<file path="src/rtl/booth_pkg.sv">
// Shared types and helpers for the run-skipping Booth multiplier.
// States, clog2 and the default extended operand width.
package booth_pkg;

  typedef enum logic [1:0] {
    IDLE,
    EVAL,
    SHIFT,
    DONE
  } state_e;

  function automatic int clog2(input int v);
    int r;
    r = 0;
    for (int i = 0; i < 31; i++) begin
      if ((1 << i) < v) r = i + 1;
    end
    return r;
  endfunction

  localparam int WIDTH_DEF = 8;
  localparam int W1 = WIDTH_DEF + 1;

endpackage

</file>
<file path="src/rtl/booth_skip_multiplier_if.sv">
// Host-side bundle of the multiplier: start request,
// operands and the busy/done/product/steps results.
interface booth_skip_multiplier_if #(
  parameter int WIDTH = 8
);
  import booth_pkg::*;

  localparam int SW = clog2(WIDTH + 2);

  logic                 start;
  logic                 signed_mode;
  logic [WIDTH-1:0]     multiplicand;
  logic [WIDTH-1:0]     multiplier;
  logic                 busy;
  logic                 done;
  logic [2*WIDTH-1:0]   product;
  logic [SW-1:0]        steps;

  modport master (
    output start,
    output signed_mode,
    output multiplicand,
    output multiplier,
    input  busy,
    input  done,
    input  product,
    input  steps
  );

  modport slave (
    input  start,
    input  signed_mode,
    input  multiplicand,
    input  multiplier,
    output busy,
    output done,
    output product,
    output steps
  );

endinterface

</file>
<file path="src/rtl/booth_run_detect.sv">
// Shift size for one SHIFT step: length of the run of equal low
// multiplier bits, clamped by the remaining bit count and MAX_SHIFT.
module booth_run_detect
  import booth_pkg::*;
#(
  parameter int W1L       = 9,
  parameter int MAX_SHIFT = 9,
  parameter int CW        = clog2(W1L + 1)
) (
  input  logic [W1L-1:0] q,
  input  logic [CW-1:0]  rem,
  output logic [CW-1:0]  sh
);

  logic [W1L-1:0] diff;
  logic [CW-1:0]  run;

  always_comb begin
    diff = q ^ (q >> 1);
    // top bit forced so an all-equal word yields a full-width run
    diff[W1L-1] = 1'b1;
    run = CW'(W1L);
    for (int i = W1L - 1; i >= 0; i--) begin
      if (diff[i]) run = CW'(i + 1);
    end
    sh = run;
    if (rem < sh) sh = rem;
    if (CW'(MAX_SHIFT) < sh) sh = CW'(MAX_SHIFT);
  end

endmodule

</file>
<file path="src/rtl/booth_skip_multiplier.sv">
// Sequential Booth multiplier: one add/sub per EVAL, then a single
// variable-length arithmetic shift across the run of equal bits.
module booth_skip_multiplier
  import booth_pkg::*;
#(
  parameter int WIDTH     = 8,
  parameter int MAX_SHIFT = WIDTH + 1
) (
  input  logic clk,
  input  logic rst_n,
  booth_skip_multiplier_if.slave bus
);

  localparam int W1L = WIDTH + 1;
  localparam int CW  = clog2(W1L + 1);

  state_e state_q, state_d;

  logic [W1L-1:0]     a_q, a_d;
  logic [W1L-1:0]     q_q, q_d;
  logic [W1L-1:0]     m_q, m_d;
  logic               qm1_q, qm1_d;
  logic [CW-1:0]      rem_q, rem_d;
  logic [CW-1:0]      steps_q, steps_d;
  logic [2*WIDTH-1:0] prod_q, prod_d;

  logic [CW-1:0]      sh;
  logic [W1L-1:0]     ext_m, ext_q;
  logic [2*W1L-1:0]   aq_sh;

  booth_run_detect #(
    .W1L       (W1L),
    .MAX_SHIFT (MAX_SHIFT),
    .CW        (CW)
  ) u_run (
    .q   (q_q),
    .rem (rem_q),
    .sh  (sh)
  );

  always_comb begin
    ext_m = {bus.signed_mode & bus.multiplicand[WIDTH-1],
             bus.multiplicand};
    ext_q = {bus.signed_mode & bus.multiplier[WIDTH-1],
             bus.multiplier};
    aq_sh = $signed({a_q, q_q}) >>> sh;
  end

  always_comb begin
    state_d = state_q;
    a_d     = a_q;
    q_d     = q_q;
    m_d     = m_q;
    qm1_d   = qm1_q;
    rem_d   = rem_q;
    steps_d = steps_q;
    prod_d  = prod_q;
    unique case (state_q)
      IDLE, DONE: begin
        if (bus.start) begin
          a_d     = '0;
          q_d     = ext_q;
          qm1_d   = 1'b0;
          m_d     = ext_m;
          rem_d   = CW'(W1L);
          steps_d = '0;
          state_d = EVAL;
        end
      end
      EVAL: begin
        steps_d = steps_q + 1'b1;
        case ({q_q[0], qm1_q})
          2'b10:   a_d = a_q - m_q;
          2'b01:   a_d = a_q + m_q;
          default: a_d = a_q;
        endcase
        state_d = SHIFT;
      end
      SHIFT: begin
        {a_d, q_d} = aq_sh;
        for (int i = 0; i < W1L; i++) begin
          if (int'(sh) == i + 1) qm1_d = q_q[i];
        end
        rem_d = rem_q - sh;
        if (rem_q == sh) begin
          prod_d  = aq_sh[2*WIDTH-1:0];
          state_d = DONE;
        end else begin
          state_d = EVAL;
        end
      end
      default: state_d = IDLE;
    endcase
  end

  always_ff @(posedge clk) begin
    if (!rst_n) begin
      state_q <= IDLE;
      a_q     <= '0;
      q_q     <= '0;
      m_q     <= '0;
      qm1_q   <= 1'b0;
      rem_q   <= '0;
      steps_q <= '0;
      prod_q  <= '0;
    end else begin
      state_q <= state_d;
      a_q     <= a_d;
      q_q     <= q_d;
      m_q     <= m_d;
      qm1_q   <= qm1_d;
      rem_q   <= rem_d;
      steps_q <= steps_d;
      prod_q  <= prod_d;
    end
  end

  assign bus.busy    = (state_q == EVAL) || (state_q == SHIFT);
  assign bus.done    = (state_q == DONE);
  assign bus.product = prod_q;
  assign bus.steps   = steps_q;

endmodule

</file>
<file path="src/flat_wrapper.sv">
// flat-port wrapper written by rule: the top's interface ports become plain ports
module booth_skip_multiplier_flat import booth_pkg::*;
#(
  parameter int WIDTH     = 8,
  parameter int MAX_SHIFT = WIDTH + 1
)
  (clk, rst_n, bus_start, bus_signed_mode, bus_multiplicand, bus_multiplier, bus_busy, bus_done, bus_product, bus_steps);
  booth_skip_multiplier_if #(.WIDTH(WIDTH)) bus_i ();
  input  logic clk;
  input  logic rst_n;
  input wire logic [$bits(bus_i.start)-1:0] bus_start;
  input wire logic [$bits(bus_i.signed_mode)-1:0] bus_signed_mode;
  input wire logic [$bits(bus_i.multiplicand)-1:0] bus_multiplicand;
  input wire logic [$bits(bus_i.multiplier)-1:0] bus_multiplier;
  output wire logic [$bits(bus_i.busy)-1:0] bus_busy;
  output wire logic [$bits(bus_i.done)-1:0] bus_done;
  output wire logic [$bits(bus_i.product)-1:0] bus_product;
  output wire logic [$bits(bus_i.steps)-1:0] bus_steps;
  assign bus_i.start = bus_start;
  assign bus_i.signed_mode = bus_signed_mode;
  assign bus_i.multiplicand = bus_multiplicand;
  assign bus_i.multiplier = bus_multiplier;
  assign bus_busy = bus_i.busy;
  assign bus_done = bus_i.done;
  assign bus_product = bus_i.product;
  assign bus_steps = bus_i.steps;
  booth_skip_multiplier #(.WIDTH(WIDTH), .MAX_SHIFT(MAX_SHIFT)) u_core (.clk(clk), .rst_n(rst_n), .bus(bus_i));
endmodule
</file>
<file path="config.mk">
export PLATFORM = ihp-sg13g2
export DESIGN_NAME = booth_skip_multiplier_flat
export DESIGN_NICKNAME = d
export VERILOG_FILES = /design/src/rtl/booth_pkg.sv /design/src/rtl/booth_skip_multiplier_if.sv /design/src/rtl/booth_run_detect.sv /design/src/rtl/booth_skip_multiplier.sv /design/src/flat_wrapper.sv
export SDC_FILE = /design/constraint.sdc
export NUM_CORES = 1
export LEC_CHECK = 0
export ABC_AREA = 1
export BUFFER_PORTS_ARGS = -buffer_cell sg13g2_buf_2
export CORE_ASPECT_RATIO = 1.4
export CORE_UTILIZATION = 40
export CTS_BUF_LIST = sg13g2_buf_16
export CTS_CLUSTER_DIAMETER = 60
export DETAILED_ROUTE_END_ITERATION = 8
export GPL_TIMING_DRIVEN = 1
export PLACE_DENSITY = 0.62
export SLEW_MARGIN = 30
export SYNTH_ARGS = -nofsm -noshare
export SYNTH_HDL_FRONTEND = slang
export SYNTH_HIERARCHICAL = 1
export SYNTH_SLANG_ARGS = --single-unit
</file>
<file path="constraint.sdc">
create_clock -name clk -period 4.2 [get_ports clk]
set_clock_uncertainty 0.1 [all_clocks]
set_input_delay 1.26 -clock clk [delete_from_list [all_inputs] [get_ports clk]]
set_output_delay 1.26 -clock clk [all_outputs]
set_load 0.1 [all_outputs]
</file>
# Word-level counts from Yosys, hierarchy flattened
# Cells that the tools add are included.
[totals]
ff_bits = 54
latch_bits = 0
mem_bits_rw = 0
mem_bits_ro = 0
input_bits = 20
wordCells = 80
memories = 0
[classes]
addsub = 4
mul = 0
n_div = 0
n_lt_le_gt_ge = 2
n_eq_ne = 18
n_shift = 1
n_mux = 33
bitwise_logic = 3
reduce_logical = 11
[ops]
columns = ["cell", "n"]
rows = [
  ["4-bit 2-to-1 mux", 11],
  ["9-bit case mux with 2 select lines", 2],
  ["9-bit case mux with 3 select lines", 1],
  ["4-bit == test (second input constant)", 6],
  ["9-bit 2-to-1 mux", 2],
  ["18-bit by 4-bit >>> shifter with 18-bit output", 1],
  ["4-bit case mux with 2 select lines", 2],
  ["1-bit 2-to-1 mux", 11],
  ["10-bit by 1-bit != test with 1-bit output (second input constant)", 1],
  ["2-bit AND reduction", 5],
  ["9-bit adder", 1],
  ["9-bit subtractor", 1],
  ["4-bit by 3-bit == test with 1-bit output (second input constant)", 2],
  ["8-bit XOR", 1],
  ["2-bit == test (second input constant)", 3],
  ["2-bit case mux with 3 select lines", 1],
  ["4-bit by 1-bit adder with 4-bit output (second input constant)", 1],
  ["2-bit by 1-bit == test with 1-bit output (second input constant)", 2],
  ["4-bit by 2-bit == test with 1-bit output (second input constant)", 1],
  ["4-bit == test", 1],
  ["4-bit < comparator", 1],
  ["4-bit < comparator (first input constant)", 1],
  ["2-bit 2-to-1 mux", 2],
  ["2-bit nonzero test", 2],
  ["9 further kinds", 10],
]

# Longest topological paths before layout
# Gate-level depths: netlist of the first run.
[depth]
word_depth = 24
ltp_mapped = 26
ltp_nobuf = 25

# Cells and area by module
# The synthesis of the first run kept the hierarchy.
[by_module_without_submodules]
columns = ["module", "instances", "cells_per_inst", "area_each_um2"]
rows = [
  ["booth_skip_multiplier", 1, 503, 6582.5],
  ["booth_run_detect", 1, 56, 489.9],
]

# Worst setup path after synthesis of the first run
# No wires, ideal clock.
[synth_timing]
path_type = "flip-flop to flip-flop"
startpoint = "register u_core.q_q[6]"
endpoint = "register u_core.a_q[4]"
t_arrival_ns = 1.953
required_time_ns = 3.962
setup_slack_ns = 2.009
stages_incl_launch_ff = 25
n_path_buf = 2
synth_period_minus_slack_ns = 2.191
path_cell_list = "dfrbpq_1 > xnor2_1 > nand2_1 > nand2_1 > nand2_1 > nand2_2 > a21oi_2 > nand2_1 > nand2_1 > nand2_2 > nand2_2 > nand2_2 > nand2_1 > nand2_1 > buf_1 > buf_1 > nand2_1 > o21ai_1 > nand2b_1 > o21ai_1 > o21ai_1 > nand2_1 > nand2_1 > a21oi_1 > a221oi_1"
[synth_between]
elab_chain_cells = 14
[synth_lines]
columns = ["element", "line_no", "rtl"]
rows = [
  ["start, declared", "booth_skip_multiplier.sv:20", "logic [W1L-1:0] q_q, q_d;"],
  ["start signal, assigned", "booth_skip_multiplier.sv:109", "q_q <= q_d;"],
  ["8-bit XOR (*)", "booth_run_detect.sv:19", "diff = q ^ (q >> 1);"],
  ["4-bit 2-to-1 mux", "booth_run_detect.sv:24", "if (diff[i]) run = CW'(i + 1);"],
  ["4-bit 2-to-1 mux (*) (6 in a row)", "booth_run_detect.sv:24", ""],
  ["4-bit < comparator", "booth_run_detect.sv:27", "if (rem < sh) sh = rem;"],
  ["4-bit 2-to-1 mux (*)", "booth_run_detect.sv:27", ""],
  ["4-bit < comparator", "booth_run_detect.sv:28", "if (CW'(MAX_SHIFT) < sh) sh = CW'(MAX_SHIFT);"],
  ["4-bit 2-to-1 mux (*)", "booth_run_detect.sv:28", ""],
  ["named net u_core.sh[0]", "booth_skip_multiplier.sv:27", "logic [CW-1:0] sh;"],
  ["18-bit by 4-bit >>> shifter with 18-bit output (*)", "booth_skip_multiplier.sv:46", "aq_sh = $signed({a_q, q_q}) >>> sh;"],
  ["9-bit case mux with 3 select lines (*)", "booth_skip_multiplier.sv:58", "unique case (state_q)"],
  ["end signal, assigned", "booth_skip_multiplier.sv:99", "a_q <= '0;"],
  ["end signal, assigned", "booth_skip_multiplier.sv:108", "a_q <= a_d;"],
  ["end, declared", "booth_skip_multiplier.sv:19", "logic [W1L-1:0] a_q, a_d;"],
]
# Mark *: on every way through the listed nets, which the timed path passes. The rest lies on a longest branch.
# A chain may end at the register's enable or synchronous reset.

# Worst setup path in the final report of the first run
[layout_timing]
startpoint = "register u_core.q_q[6]"
endpoint = "register u_core.a_q[3]"
# Same word-level chain as after synthesis.

==> results of run 1 <==
==> power breakdown <==
part	total, mW	internal, mW	switching (mW)
logic	1.44	0.469	0.975
clock network	0.465	0.313	0.152
registers	0.891	0.827	0.0643
==> metal layers <==
metal | wire [µm] | vias up | GRT usage, %
Metal1 | - | 2076 | -
Metal3 | 5660 | 109 | 9.97
Metal5 | 0 | - | 0
Metal2 | 8810 | 1810 | 20.8
Metal4 | 716 | 0 | 0.163
==> layout make-up <==
type | instances | area share, %
Tie cell | 54 | 4.72
Inverter | 63 | 4.33
Timing Repair Buffer | 78 | 7.71
Clock buffer | 9 | 4.92
Multi-Input combinational cell | 412 | 46.3
Clock inverter | 2 | 0.131
Sequential cell | 54 | 31.9
==> cell usage in the layout (no fill, tap or decap), types with 2 or more instances in the layout <==
| cell | count |
|---|---|
| a221oi_1 | 15 |
| buf_1 | 37 |
| a21oi_1 | 69 |
| buf_16 | 9 |
| a22oi_1 | 4 |
| buf_2 | 41 |
| tiehi | 54 |
| nor2_1 | 53 |
| nand2_2 | 18 |
| nand2b_1 | 16 |
| xnor2_1 | 17 |
| and3_1 | 2 |
| mux2_1 | 4 |
| inv_1 | 62 |
| nor3_2 | 2 |
| a21o_1 | 4 |
| dfrbpq_1 | 54 |
| a21oi_2 | 4 |
| or2_1 | 3 |
| nor3_1 | 9 |
| o21ai_1 | 80 |
| nand2_1 | 81 |
| nand4_1 | 3 |
| inv_2 | 2 |
| xor2_1 | 6 |
| and2_1 | 2 |
| nor2b_1 | 4 |
| nand3_1 | 14 |
==> stage by stage <==
stage          instances  power, mW
2_1_floorplan        612       1.98
3_3_place_gp         661       2.30
3_5_place_dp         661       2.32
4_1_cts              672       2.80
5_1_grt              672       3.00
6_report             672       2.80
==> sequential cells by signal, summed over array words and instances (netlist names) <==
| register | cells |
|---|---|
| u_core/bus.product | 16 |
| u_core/m_q | 9 |
| u_core/q_q | 9 |
| u_core/a_q | 9 |
| u_core/rem_q | 4 |
| u_core/bus.steps | 4 |
| u_core/state_q | 2 |
| u_core/qm1_q | 1 |
==> cell families (layout without fill, tap and decap cells) <==
family / Yosys count / in the layout
AO/OA/AOI/OAI: 176 / 176
XOR/XNOR: 23 / 23
buffers and inverters: 92 / 152
flip-flops: 54 / 54
multiplexers: 4 / 4
other: 1 / 54
AND/OR/NAND/NOR: 209 / 209
==> critical path: stages (launching register included) <==
cell	delay, ns
dfrbpq_1	0.28
xnor2_1	0.15
nand2_1	0.11
nor3_2	0.14
nor2_1	0.09
a22oi_1	0.12
nand2_2	0.11
nand2_2	0.06
nand2_1	0.06
nand2_1	0.12
buf_1	0.19
buf_1	0.18
buf_1	0.18
nand2_1	0.08
o21ai_1	0.07
o21ai_1	0.11
mux2_1	0.15
nand2b_1	0.14
nand2_1	0.06
a21oi_1	0.07
a221oi_1	0.14
==> worst paths after layout <==
| path | from | end | slack, ns | depth (start not counted) |
|---|---|---|---|---|
| max reg2reg | u_core/q_q[6]$_SDFFE_PN0P_ | u_core/a_q[3]$_SDFFE_PN0P_ | 1.35 | 20 |
| min reg2reg | u_core/bus.steps[3]$_SDFFE_PN0P_ | u_core/bus.steps[3]$_SDFFE_PN0P_ | 0.20 | 1 |
| max | u_core/q_q[6]$_SDFFE_PN0P_ | u_core/a_q[3]$_SDFFE_PN0P_ | 1.35 | 20 |
| min | u_core/bus.steps[3]$_SDFFE_PN0P_ | u_core/bus.steps[3]$_SDFFE_PN0P_ | 0.20 | 1 |
==> flow_summary.toml, run 1 <==
[status]
status = "completed"

[cts]
numClockSinks = 54
htreeDepth = 3
clkLatencyLatePin_ns = 0.16
cts_resized = 0
cts_tree = "built"
hold_buffers = 0
root_buffer = "buf_16"
post-cts-setup-buffers = 0
cts_buffer_depth = 2
cts_made_buffers = 9
clk_pin_slew_ns = 0.02

[power_and_ir_drop]
p_leak_nw = 590
powerDensity_mw_per_mm2 = 337
ir_drop_v = 0.00559

[sta]
fmax_mhz = 350
fin_hold_ws_ns = 0.197
finalHoldViolations = 0
min_period_over_period_pct = 68.0
min_period_ns = 2.85
drv_fanout = 0
tightest_slew_ns = 0.354
setup_viol = 0
rsz0062_at_grt = "no"
tns_ns = 0
fin_ws_ns = 1.35
relSlewSlack_pct = 85.9
slew_viol_final = 0

[critical_path]
cp_data_required_time_ns = 4.12
endpoint_kind = "flip-flop"
worstSetupPathType = "flip-flop to flip-flop"
cp_data_arrival_time_ns = 2.77
crit_fanout = 8
crit_path_start_kind = "flip-flop"

[place]
pre_cts_slack_ns = 1.36
hpwl_mm = 12.5
place_area_mm2 = 0.00788
portBuffers = 41
routabilityCongestion = 0.471

[logic_synthesis]
synth_cell_types = 30
synth-xor-area-share_pct = 4.72
netlist_top_cells_area = "dfrbpq_1, o21ai_1, a21oi_1"
synth_common_cells = "nand2_1, o21ai_1, a21oi_1, inv_1, dfrbpq_1"
synth_area_mm2 = 0.00707
yosysTopAreaCell = "dfrbpq_1"
synth_mux_area_share_pct = 1.03
ys.flop_type = "dfrbpq_1"
syn_area_per_cell_um2 = 12.7
yosysWarningCount = 5
seq_area_frac_synth_pct = 37.4
synth_top_area_share_pct = 37.4
yosysMostFrequentCell = "nand2_1"
netlist_instances = 559
synth_compound_gate_area_share_pct = 24.3
yosys.area_share.simple_pct = 24.3
synth-seq-cells = 54
synth_comb_area_leader = "compound AO/OA/AOI/OAI gates"

[routing]
vias_per_cell = 5.94
drc_errors = 0
drtIter0Drc = 263
avgRoutedWirePerCell_um = 22.6
postRouteAntennaNets = 0
drt_first_pass_iters = 4
wl_mm = 15.2
num_vias = 3995

[layout]
finalNetCount = 692
area_growth_pct = 17.4
fillCellCount = 1111
final_util_pct = 47.9
diodes = 0
fin_area_mm2 = 0.00830
multi_input_area_mm2 = 0.00385
register_area_mm2 = 0.00265
layout-drive-gt1-share_pct = 11.5

[floorplanning]
core_region_area_mm2 = 0.0173
initial_core_util_pct = 40.8
dieArea_mm2 = 0.0283
die_w_um = 147
rows = 41
die_h_um = 192
taps = 0
io_pins = 42

[global_route]
grt_pass1_wl_mm = 24.2
grt_pass1_vias = 3879
antenna_found_initial = 0
track_usage_pct = 7.40
grt_overflow = 0
grt_max_degree = 9

[hold_path]
hp-class = "flip-flop to flip-flop"

[job]
maxCapViolCount = 0
No activity file was read; power rests on OpenSTA's default activity.
==> inputs of run 2 (changes only) <==
--- a/config.mk
+++ b/config.mk
@@ -5,7 +5,7 @@
 export SDC_FILE = /design/constraint.sdc
 export NUM_CORES = 1
 export LEC_CHECK = 0
-export ABC_AREA = 1
+export ABC_AREA = 0
 export BUFFER_PORTS_ARGS = -buffer_cell sg13g2_buf_2
 export CORE_ASPECT_RATIO = 1.4
 export CORE_UTILIZATION = 40
@@ -13,7 +13,7 @@
 export CTS_CLUSTER_DIAMETER = 60
 export DETAILED_ROUTE_END_ITERATION = 8
 export GPL_TIMING_DRIVEN = 1
-export PLACE_DENSITY = 0.62
+export PLACE_DENSITY = 0.61
 export SLEW_MARGIN = 30
 export SYNTH_ARGS = -nofsm -noshare
 export SYNTH_HDL_FRONTEND = slang
==> constraint.sdc (replaced) <==
create_clock -name clk -period 2.9 [get_ports clk]
set_clock_uncertainty 0.1 [all_clocks]
set_input_delay 0.87 -clock clk [delete_from_list [all_inputs] [get_ports clk]]
set_output_delay 0.87 -clock clk [all_outputs]
set_load 0.1 [all_outputs]
==> run 2 against run 1 <==
Worst setup slack got worse by 1.1 ns. Critical path depth shrank 2. Die area increased by 10%. Flip-flop and latch count unchanged. Fmax is 9.0% higher. Non-clock buffer count grew 15. Synthesized cell count rose by 1.3%. Global-route usage is 0.057 points lower. Combinational power is 42% lower. Critical path type unchanged. Critical endpoint is now u_core/q_q[3]$_SDFFE_PN0P_. Largest cell class unchanged.
==> flow_summary.toml, run 2 <==
[status]
status = "completed"

[layout]
layout-drive-gt1-share_pct = 9.88
largest_register_ffs = 16
mostFrequentLayoutCell = "mux2_1"
area_growth_pct = 14.3
finalNetCount = 698
final_cell_mix = "mux2_1, o21ai_1, dfrbpq_1, tiehi, nand2_1"
diodes = 0

[critical_path]
crit_start = "u_core/q_q[3]$_SDFFE_PN0P_"
cpMaxStageDelayCell = "a221oi_1"
critical_path.top_delay_family = "simple AND/OR/NAND/NOR gates"
crit_path_start_kind = "flip-flop"
cpPeakStageDelay_ns = 0.24
cp_data_arrival_time_ns = 2.56
crit_fanout = 8
reg2reg_slack_ns = 0.28
endpoint = "u_core/q_q[3]$_SDFFE_PN0P_"
cp_data_required_time_ns = 2.85
worstSetupPathType = "flip-flop to flip-flop"
path_cells = "buf_1 > nor2_1 > a21oi_1 > nor2_1 > a221oi_1 > or4_1 > nand4_1 > buf_2 > buf_1 > buf_1 > mux2_1 > mux2_1 > nor2_1 > a21oi_1 > nand2_1 > nand3_1 > o21ai_1 > nor2b_1"
reg2reg_from = "u_core/q_q[3]$_SDFFE_PN0P_"
worstRegToRegCells = 18
cp.depth = 18
endpoint_kind = "flip-flop"
path_buf_inv = 4
worstReg2RegEnd = "u_core/q_q[3]$_SDFFE_PN0P_"

[cts]
cts_resized = 0
post-cts-setup-buffers = 0
htreeDepth = 3
numClockSinks = 54
cts_tree = "built"
clkLatencyLatePin_ns = 0.17
cts_buffer_depth = 2
cts_made_buffers = 9
hold_buffers = 0
root_buffer = "buf_16"
clk_pin_slew_ns = 0.03

[power_and_ir_drop]
switching_power_mw = 0.737
combinationalPowerShare_pct = 31.5
p_seq_share_pct = 42.9
p_int_mw = 1.90
sw_frac_of_total_pct = 27.9
p_clk_share_pct = 25.7
powerDensity_mw_per_mm2 = 290
ir_drop_v = 0.00448
p_leak_nw = 668

[sta]
min_period_over_period_pct = 90.3
drv_fanout = 0
setup_viol = 0
slew_viol_final = 0
fin_hold_ws_ns = 0.212
rsz0062_at_grt = "no"
finalHoldViolations = 0
fmax_mhz = 382
tightest_slew_ns = 0.354
relSlewSlack_pct = 85.9
tns_ns = 0
min_period_ns = 2.62
fin_ws_ns = 0.282

[floorplanning]
dieArea_mm2 = 0.0312
die_w_um = 154
io_pins = 42
rows = 43
initial_core_util_pct = 41.4
die_h_um = 202
core_region_area_mm2 = 0.0193
taps = 0

[routing]
drc_errors = 0
wl_mm = 16.6
drt-metal2-wl_mm = 9.57
num_vias = 4106
avgRoutedWirePerCell_um = 24.5
drt_first_pass_iters = 5
route.metal4.wl_um = 887
postRouteAntennaNets = 0
drtIter0Drc = 320
metal3_length_mm = 6.17
vias_per_cell = 6.06

[global_route]
grt_pass1_vias = 3983
grt_pass1_wl_mm = 26.2
grt_max_degree = 9
grt_overflow = 0
track_usage_pct = 7.34
antenna_found_initial = 0

[logic_synthesis]
seq_area_frac_synth_pct = 33.2
yosysMostFrequentCell = "mux2_1"
synth_top_area_share_pct = 33.2
syn_area_per_cell_um2 = 14.1
yosysWarningCount = 5
synth-seq-cells = 54
netlist_top_cells_area = "dfrbpq_1, mux2_1, o21ai_1"
synth_area_mm2 = 0.00797
yosysTopAreaCell = "dfrbpq_1"
synth_common_cells = "mux2_1, o21ai_1, dfrbpq_1, nand2_1, nor2_1"
ys.flop_type = "dfrbpq_1"
synth_cell_types = 39
netlist_instances = 566

[place]
routabilityCongestion = 0.505
hpwl_mm = 13.5
portBuffers = 41
pre_cts_slack_ns = 0.304

[hold_path]
hp-class = "flip-flop to flip-flop"

[job]
maxCapViolCount = 0
run 2: worst min path at each step:
stage / cells past startpoint / end / slack, ns / start
3_3_place_gp: 2 / u_core/bus.product[13]$_SDFFE_PN0P_ / 0.20 / u_core/bus.product[13]$_SDFFE_PN0P_
4_1_cts: 2 / u_core/bus.product[13]$_SDFFE_PN0P_ / 0.22 / u_core/bus.product[13]$_SDFFE_PN0P_
3_5_place_dp: 2 / u_core/bus.product[13]$_SDFFE_PN0P_ / 0.21 / u_core/bus.product[13]$_SDFFE_PN0P_
6_report: 2 / u_core/bus.product[13]$_SDFFE_PN0P_ / 0.21 / u_core/bus.product[13]$_SDFFE_PN0P_
5_1_grt: 2 / u_core/bus.product[14]$_SDFFE_PN0P_ / 0.24 / u_core/bus.product[14]$_SDFFE_PN0P_
2_1_floorplan: 2 / u_core/rem_q[0]$_SDFFE_PN0P_ / 0.20 / u_core/rem_q[0]$_SDFFE_PN0P_
run 2: per-stage QoR:
step / std cells / util, % / instance area [µm²] / power, mW
CTS: 678 / 47.2 / 9100 / 2.65
floorplan: 619 / - / 8350 / 1.78
global route: 678 / 47.3 / 9110 / 2.77
detailed placement: 667 / 45.1 / 8690 / 1.96
global placement: 667 / 45.1 / 8690 / 1.95
finish: 678 / 47.3 / 9110 / 2.64
run 2: layout make-up:
class,instances,area (µm²)
Multi-Input combinational cell,446,4770
Sequential cell,54,2650
Tie cell,54,392
Clock inverter,2,10.9
Inverter,20,109
Fill cell,1218,10200
Clock buffer,9,408
Timing Repair Buffer,93,771
run 2: layer usage:
layer	vias up	global-route usage [%]	share of wire, %
Metal5	-	0	0
Metal1	2146	-	-
Metal2	1838	21.1	58
Metal3	122	9.29	37
Metal4	0	0.314	5.3
run 2: worst min-delay path: stages (launching register included):
cell and delay (ns):
dfrbpq_1 0.18, a21oi_1 0.07, nor2b_1 0.03
run 2: cell families (layout without fill, tap and decap cells):
logic type,Yosys count,after routing,share of synthesized area (%)
buffers and inverters,65,124,6.88
AOI/OAI and AO/OA,120,120,14.7
other,1,54,0.0911
DFF,54,54,33.2
and+or+nand+nor,237,237,26.2
muxes,61,61,13.9
xor gates and xnor gates,28,28,5.10
run 2: power groups by stage:
stage,Combinational (mW),Sequential [mW],Clock [mW]
global placement,0.810,1.14,0
global route,0.913,1.14,0.720
floorplan,0.644,1.14,0
detailed placement,0.819,1.14,0
CTS,0.824,1.13,0.694
finish,0.831,1.13,0.677
